==> config.mk <==
export PLATFORM = ihp-sg13g2
export DESIGN_NAME = mod_cnt_rr_sched
export DESIGN_NICKNAME = d
export VERILOG_FILES = /design/src/rtl/mod_cnt_rr_sched.sv
export SDC_FILE = /design/constraint.sdc
export NUM_CORES = 1
export LEC_CHECK = 0
export BUFFER_PORTS_ARGS = -buffer_cell sg13g2_buf_2
export CAP_MARGIN = 15
export CORE_MARGIN = 17
export CORE_UTILIZATION = 58
export CTS_BUF_LIST = sg13g2_buf_2
export CTS_CLUSTER_DIAMETER = 60
export DETAILED_ROUTE_END_ITERATION = 10
export HOLD_SLACK_MARGIN = 0.06
export MAX_ROUTING_LAYER = Metal4
export PLACE_DENSITY = 0.94
export SLEW_MARGIN = 20
export SYNTH_ARGS = -nofsm -noshare
export SYNTH_HDL_FRONTEND = slang
export SYNTH_SLANG_ARGS = --single-unit
==> constraint.sdc <==
create_clock -name clk -period 2 [get_ports clk]
set_input_delay 0.3 -clock clk [delete_from_list [all_inputs] [get_ports clk]]
set_output_delay 0.3 -clock clk [all_outputs]
set_load 0.005 [all_outputs]
==> src/rtl/mod_cnt_rr_sched.sv <==
// Round-robin scheduler time-sharing one programmable modulo counter among NREQ requesters.
// Optional pause input enabled by defining SCHED_PAUSE_EN.
module mod_cnt_rr_sched #(
    parameter int unsigned NREQ = 4,
    parameter int unsigned W    = 8
) (
    input  logic                clk,
    input  logic                reset,
    input  logic [NREQ-1:0]     req,
    input  logic [NREQ*W-1:0]   period,
    output logic [NREQ-1:0]     grant,
    output logic [NREQ-1:0]     done,
    output logic [NREQ-1:0]     abort,
    output logic                busy,
    output logic [W-1:0]        q
`ifdef SCHED_PAUSE_EN
    ,
    input  logic                pause
`endif
);

    localparam int unsigned OW = (NREQ > 1) ? $clog2(NREQ) : 1;
    localparam int unsigned CW = OW + 1;

    typedef enum logic [1:0] {
        IDLE = 2'd0,
        RUN  = 2'd1,
        DONE = 2'd2
    } state_t;

    state_t          state_q, state_d;
    logic [OW-1:0]   rr_q, rr_d;
    logic [OW-1:0]   owner_q, owner_d;
    logic [W-1:0]    period_q, period_d;
    logic [W-1:0]    cnt_q, cnt_d;
    logic [NREQ-1:0] grant_q, grant_d;
    logic [NREQ-1:0] done_q, done_d;
    logic [NREQ-1:0] abort_q, abort_d;
    logic            busy_q, busy_d;

    logic [W-1:0]    per_arr [NREQ];
    logic [CW-1:0]   pick_c;
    logic            win_found_c;
    logic [OW-1:0]   win_idx_c;
    logic [OW-1:0]   next_ptr_c;
    logic [W-1:0]    term_c;
    logic            pause_c;

`ifdef SCHED_PAUSE_EN
    assign pause_c = pause;
`else
    assign pause_c = 1'b0;
`endif

    for (genvar i = 0; i < NREQ; i++) begin : g_per
        assign per_arr[i] = period[i*W +: W];
    end

    // First requester at or after ptr, wrapping modulo NREQ; returns {found, index}.
    function automatic logic [CW-1:0] pick_winner(input logic [NREQ-1:0] r,
                                                  input logic [OW-1:0]   ptr);
        logic [CW-1:0] res;
        logic [CW-1:0] cand;
        res = '0;
        for (int k = int'(NREQ) - 1; k >= 0; k--) begin
            cand = CW'(ptr) + CW'(k);
            if (cand >= CW'(NREQ)) begin
                cand = cand - CW'(NREQ);
            end
            if (r[cand[OW-1:0]]) begin
                res = {1'b1, cand[OW-1:0]};
            end
        end
        return res;
    endfunction

    assign pick_c      = pick_winner(req, rr_q);
    assign win_found_c = pick_c[OW];
    assign win_idx_c   = pick_c[OW-1:0];
    assign next_ptr_c  = (owner_q == OW'(NREQ - 1)) ? '0 : owner_q + OW'(1);
    // Period 0 wraps to an all-ones terminal count, i.e. 2^W counts.
    assign term_c      = period_q - W'(1);

    always_comb begin
        state_d  = state_q;
        rr_d     = rr_q;
        owner_d  = owner_q;
        period_d = period_q;
        cnt_d    = '0;
        grant_d  = '0;
        done_d   = '0;
        abort_d  = '0;
        busy_d   = 1'b0;
        unique case (state_q)
            IDLE: begin
                if (win_found_c) begin
                    state_d  = RUN;
                    owner_d  = win_idx_c;
                    period_d = per_arr[win_idx_c];
                    grant_d  = NREQ'(1) << win_idx_c;
                    busy_d   = 1'b1;
                end
            end
            RUN: begin
                if (!req[owner_q]) begin
                    state_d = IDLE;
                    abort_d = NREQ'(1) << owner_q;
                    rr_d    = next_ptr_c;
                end else if (pause_c) begin
                    grant_d = grant_q;
                    busy_d  = 1'b1;
                    cnt_d   = cnt_q;
                end else if (cnt_q == term_c) begin
                    state_d = DONE;
                    done_d  = NREQ'(1) << owner_q;
                    rr_d    = next_ptr_c;
                end else begin
                    grant_d = grant_q;
                    busy_d  = 1'b1;
                    cnt_d   = cnt_q + W'(1);
                end
            end
            DONE: begin
                state_d = IDLE;
            end
            default: begin
                state_d = IDLE;
            end
        endcase
    end

    always_ff @(posedge clk or posedge reset) begin
        if (reset) begin
            state_q  <= IDLE;
            rr_q     <= '0;
            owner_q  <= '0;
            period_q <= '0;
            cnt_q    <= '0;
            grant_q  <= '0;
            done_q   <= '0;
            abort_q  <= '0;
            busy_q   <= 1'b0;
        end else begin
            state_q  <= state_d;
            rr_q     <= rr_d;
            owner_q  <= owner_d;
            period_q <= period_d;
            cnt_q    <= cnt_d;
            grant_q  <= grant_d;
            done_q   <= done_d;
            abort_q  <= abort_d;
            busy_q   <= busy_d;
        end
    end

    assign grant = grant_q;
    assign done  = done_q;
    assign abort = abort_q;
    assign busy  = busy_q;
    assign q     = cnt_q;

endmodule

## Yosys cells after proc, flatten, opt, wreduce, memory -nomap -nowiden

Cells that the tools add are included.

| word-level totals | value |
|---|---|
| register bits | 35 |
| bits of input ports | 38 |
| output and inout port bits | 21 |

| cells by class | value |
|---|---|
| add/subtract/negate cells | 10 |
| $lt $le $gt $ge | 10 |
| equality and inequality tests | 6 |
| shifts and indexed selects | 2 |
| multiplexer cells | 44 |
| bitwise operators | 1 |
| reduce and logical (&&, ||, !) cells | 4 |

Operators with widths:

| cell | number |
|---|---|
| 8-bit two-way mux | 5 |
| 4-bit two-way mux | 8 |
| 2-bit two-way mux | 10 |
| 8-bit binary-select mux with 2-bit select | 1 |
| 2-bit by 3-bit < comparator with 1-bit output (second input constant) | 5 |
| 3-bit >= comparator (second input constant) | 4 |
| 3-bit two-way mux | 4 |
| 1-bit binary-select mux with 2-bit select | 5 |
| 8-bit by 1-bit adder with 8-bit output (second input constant) | 1 |
| 8-bit equality test | 1 |
| 1-bit two-way mux | 8 |
| 4-bit case mux with 2 select lines | 1 |
| 1-bit by 2-bit left shift with 4-bit output (first input constant) | 2 |
| 2-bit by 1-bit subtractor with 2-bit output (second input constant) | 4 |
| 8-bit by 1-bit subtractor with 8-bit output (second input constant) | 1 |
| 2-bit by 2-bit adder with 3-bit output (second input constant) | 2 |
| 2-bit AND reduction | 3 |
| 2-bit case mux with 2 select lines | 1 |
| 2-bit by 1-bit adder with 3-bit output (second input constant) | 1 |
| 2-bit by 3-bit >= comparator with 1-bit output (second input constant) | 1 |
| 3-bit != test (second input constant) | 1 |
| 2-bit NOT with 3-bit output | 1 |
| 2-bit by 1-bit adder with 2-bit output (second input constant) | 1 |
| 2-bit by 1-bit equality test with 1-bit output (second input constant) | 1 |
| other kinds (5) | 5 |

## Logic depth before layout (Yosys ltp)

| depth | value |
|---|---|
| depth in word-level cells | 13 |
| depth in mapped cells | 8 |

## Least setup slack after synthesis

OpenSTA, ideal clock, no wires.

| timing path | value |
|---|---|
| kind | input-to-reg |
| start point | input req[1] |
| end point | register period_q[0] |
| setup time | 0.122 ns |
| arrival | 1.148 ns |
| required time | 1.878 ns |
| setup slack | 0.730 ns |
| cell stages on the path | 6 |
| path through | o21ai_1 a221oi_1 buf_2 buf_2 mux4_1 mux2_1 |

| between the ends | value |
|---|---|
| cells in the longest elaborated chain, start to end | 10 |
| elaborated cells between the ends (all ways) | 17 |
| those cells by class | 15 x mux; 1 x bitwise; 1 x reduce/logical |

Ends and longest elaborated chain:

| element | RTL line | text |
|---|---|---|
| start, declared | 9 | `input logic [NREQ-1:0] req,` |
| 1-bit binary-select mux with 2-bit select | 70 | `if (r[cand[OW-1:0]]) begin` |
| 1-bit two-way mux (not written as such) | 70 |  |
| 3-bit two-way mux (3 in series) | 70 |  |
| 3-bit two-way mux (*) | 70 |  |
| 2-bit NOT with 3-bit output (not written as such) | 99 | `period_d = per_arr[win_idx_c];` |
| 8-bit binary-select mux with 2-bit select | 99 |  |
| 8-bit two-way mux (not written as such) (2 in series) | 99 |  |
| end signal, assigned | 147 | `period_q <= period_d;` |
| end, declared | 34 | `logic [W-1:0] period_q, period_d;` |

Every way passes the cells marked *; elsewhere a longest branch is shown, timed or not. The select of a mux whose other input is x is not followed.
A chain may end at the register's enable or synchronous reset.

## Worst setup path after layout

| timing path | value |
|---|---|
| start point | register rr_q[0] |
| end point | register period_q[4] |

| between the ends | value |
|---|---|
| cells in the longest elaborated chain, start to end | 13 |
| elaborated cells between the ends (all ways) | 32 |
| those cells by class | 7 x add/sub; 4 x order compare; 19 x mux; 1 x bitwise; 1 x reduce/logical |

Ends and longest elaborated chain:

| element | RTL line | text |
|---|---|---|
| start, declared | 32 | `logic [OW-1:0] rr_q, rr_d;` |
| start signal, assigned | 145 | `rr_q <= rr_d;` |
| 2-bit by 2-bit adder with 3-bit output | 66 | `cand = CW'(ptr) + CW'(k);` |
| 3-bit >= comparator or 2-bit by 1-bit subtractor with 2-bit output (tied branches) | 67, 68 |  |
| 2-bit two-way mux | 67 | `if (cand >= CW'(NREQ)) begin` |
| 1-bit binary-select mux with 2-bit select | 70 |  |
| 1-bit two-way mux (not written as such) | 70 |  |
| 3-bit two-way mux (3 in series) | 70 |  |
| 3-bit two-way mux (*) | 70 |  |
| 2-bit NOT with 3-bit output (not written as such) | 99 |  |
| 8-bit binary-select mux with 2-bit select | 99 |  |
| 8-bit two-way mux (not written as such) (2 in series) | 99 |  |

Marks and branches as above.

==> flow_summary.ini <==
[global_route]
grt_max_degree = 9
grt_pass1_wl_mm = 9.489
grt_pass1_vias = 1454
antenna_found_initial = 0
gr-total-overflow = 0
globalRouteTotalUtil_pct = 10.05

[worst_setup_path]
slowest_stage = buf_1
critPathLaunch = rr_q[0]$_DFFE_PP0P_
cp.required_ns = 2.13
path_buf_inv = 2
r2r_slack_ns = 0.53
endpoint_kind = flop
cp_top_family = multiplexers
cpPeakStageDelay_ns = 0.35
crit_chain = inv_1, nand2_1, o21ai_1, a221oi_1, buf_1, mux4_1, mux2_1
path_max_fanout = 8
arrival_ns = 1.60
cp.depth = 7
ff2ff_path_depth = 7
startpoint_type = flop
worstSetupPathType = flop to flop
r2r-start = rr_q[0]$_DFFE_PP0P_

[cts]
clk_pin_slew_ns = 0.06
cts-resized-gates = 0
cts_buffer_depth = 2
cts_buffers = 9
numClockSinks = 35
htreeDepth = 3
cts-root-buf = buf_2
cts_tree = built
clk_latency_ns = 0.24
post-cts-setup-buffers = 0
hold_buffers = 0

[power]
ir_drop_v = 0.009098
clkPwrFrac_pct = 10.5
switching_power_uw = 608.8
power.internal_mw = 1.791
combPwrFrac_pct = 32.2
totalPowerFinal_mw = 2.400
switching_share_pct = 25.37
p_per_area_nw_per_um2 = 597.4
leakage_nw = 115.3
seqPwrFrac_pct = 57.3

[synthesis]
synth_area_sq_um = 3373
synth-main-ff-cell = dfrbpq_1
yosysSeqAreaShare_pct = 50.83
yosys-top-cells-count = 35 x dfrbpq_1, 18 x nor2_1, 13 x mux2_1
synth_area_leaders = dfrbpq_1 51%, mux4_1 10%, mux2_1 7.0%
yosys_warnings = 1
syn_nets = 207
ys_ff_latch = 35
synthDominantCellAreaShare_pct = 50.83
synth.largest_area_cell = dfrbpq_1
synth.avg_cell_area_sq_um = 19.96
yosysUniqueCellTypes = 31
synth_most_common_cell = dfrbpq_1
syn_inst = 169

[sta]
period_share_pct = 73.64
finalSetupTns_ns = 0
finalMaxSlewViolations = 0
fin_worst_skew_ns = 0.008655
fmax_mhz = 678.9
hold_viol_final = 0
slew_headroom_pct = 85.04
worst_pin_slew_ns = 0.3750
setup_viol = 0
fin_crit_ns = 1.473
grt_setup_unrepaired = false
drv_fanout = 0

[cells_and_area]
area_growth_pct = 19.10
fin_nets = 280
drive_above_1_share_pct = 28.98
diodes = 0

[worst_hold_path]
min_path_cells = 2
hp-start = grant[1]$_DFFE_PP0P_
min_path_type = flop to flop

[die]
start_util_pct = 61.93
die_h_microns = 110.3
pin_count = 59
fp.dieW_microns = 110.3
tap_cells = 0
die-area_sq_um = 12160
rows = 19
core_area_sq_um = 5447

[routing]
num_vias = 1436
wl_per_cell_microns = 24.64
drtPass1Iterations = 4
drc_errors = 0
via_per_inst = 5.861
drt_wl_total_mm = 6.037
ant_nets = 0
drt-initial-drc-count = 68

[place]
gp_congestion = 0.7614
dp_hpwl_mm = 4.835
io_buffers = 58

[outcome]
outcome = complete, no violations

[job]
maxCapViolations = 0
## area by class of cell
| class | count | area, sq um |
|---|---|---|
| inverters | 11 | 59.88 |
| multi-input cells | 118 | 1542 |
| clock inverters | 5 | 27.22 |
| repair buffers | 67 | 591.5 |
| clock buffers | 9 | 81.65 |
| flip-flops and latches | 35 | 1715 |
| fillers | 235 | 1430 |
## path summary, 6_finish.rpt
kind,endpoint
worst max-delay path,period_q[4]$_DFFE_PP0P_
worst min-delay path,grant[1]$_DFFE_PP0P_
worst max register to register,period_q[4]$_DFFE_PP0P_
worst min register to register,grant[1]$_DFFE_PP0P_
max in group asynchronous,period_q[0]$_DFFE_PP0P_
min in group asynchronous,grant[0]$_DFFE_PP0P_
## cell usage in the layout (no fill, tap or decap), types with 7 or more instances in the layout
cell type / count
buf_2: 67
dfrbpq_1: 35
nor2_1: 18
inv_1: 16
mux2_1: 13
nand2b_1: 11
nand2_1: 11
mux4_1: 9
buf_1: 9
o21ai_1: 7
xor2_1: 7
## worst register-to-register path, delay by kind of cell, from the launching register on
kind                   cells  stage delay, ns
buffers and inverters      2            0.42
muxes                      2            0.44
AOI/OAI and AO/OA          2            0.21
DFF                        1            0.23
and+or+nand+nor            1            0.04
## routing by layer
metal,vias to the layer above,global-route usage [%],wire length (microns)
Metal3,37,10.46,2456
Metal2,620,19.56,3385
Metal4,0,0,195
Metal5,-,-,0
Metal1,779,-,-
## per-stage QoR
step	instances	util [%]	instance area [sq um]	worst slack (ns)	hold slack (ns)
finish	245	73.75	4017	0.5271	0.3138
global route	245	73.75	4017	0.4169	0.3409
CTS	245	73.75	4017	0.4964	0.3146
detailed placement	231	71.75	3908	0.4609	0.2903
global placement	231	71.75	3908	0.5030	0.2886
floorplan	169	-	3373	0.7296	0.2842
## state kept, by name (all words and copies together) (netlist names)
signal / count
rr_q: 2
owner_q: 2
period_q: 8
abort: 4
grant: 4
busy: 1
q: 8
state_q: 2
done: 4
## kinds of logic after synthesis
family / count (synthesis) / share of synthesized area [%]
muxes: 22 / 17.16
xor gates and xnor gates: 11 / 4.734
DFF: 35 / 50.83
and+or+nand+nor: 67 / 18.02
AOI/OAI and AO/OA: 18 / 5.809
buffers and inverters: 16 / 3.443
## power groups by stage
stage                     Clock (mW)  Sequential [mW]  Combinational [mW]
after floorplan                    0             1.36               0.615
after global placement             0             1.38               0.739
after detailed placement           0             1.39               0.773
after CTS                      0.261             1.38               0.777
after global routing           0.290             1.39               0.842
final                          0.252             1.37               0.773
(Power assumes the default switching activity.)
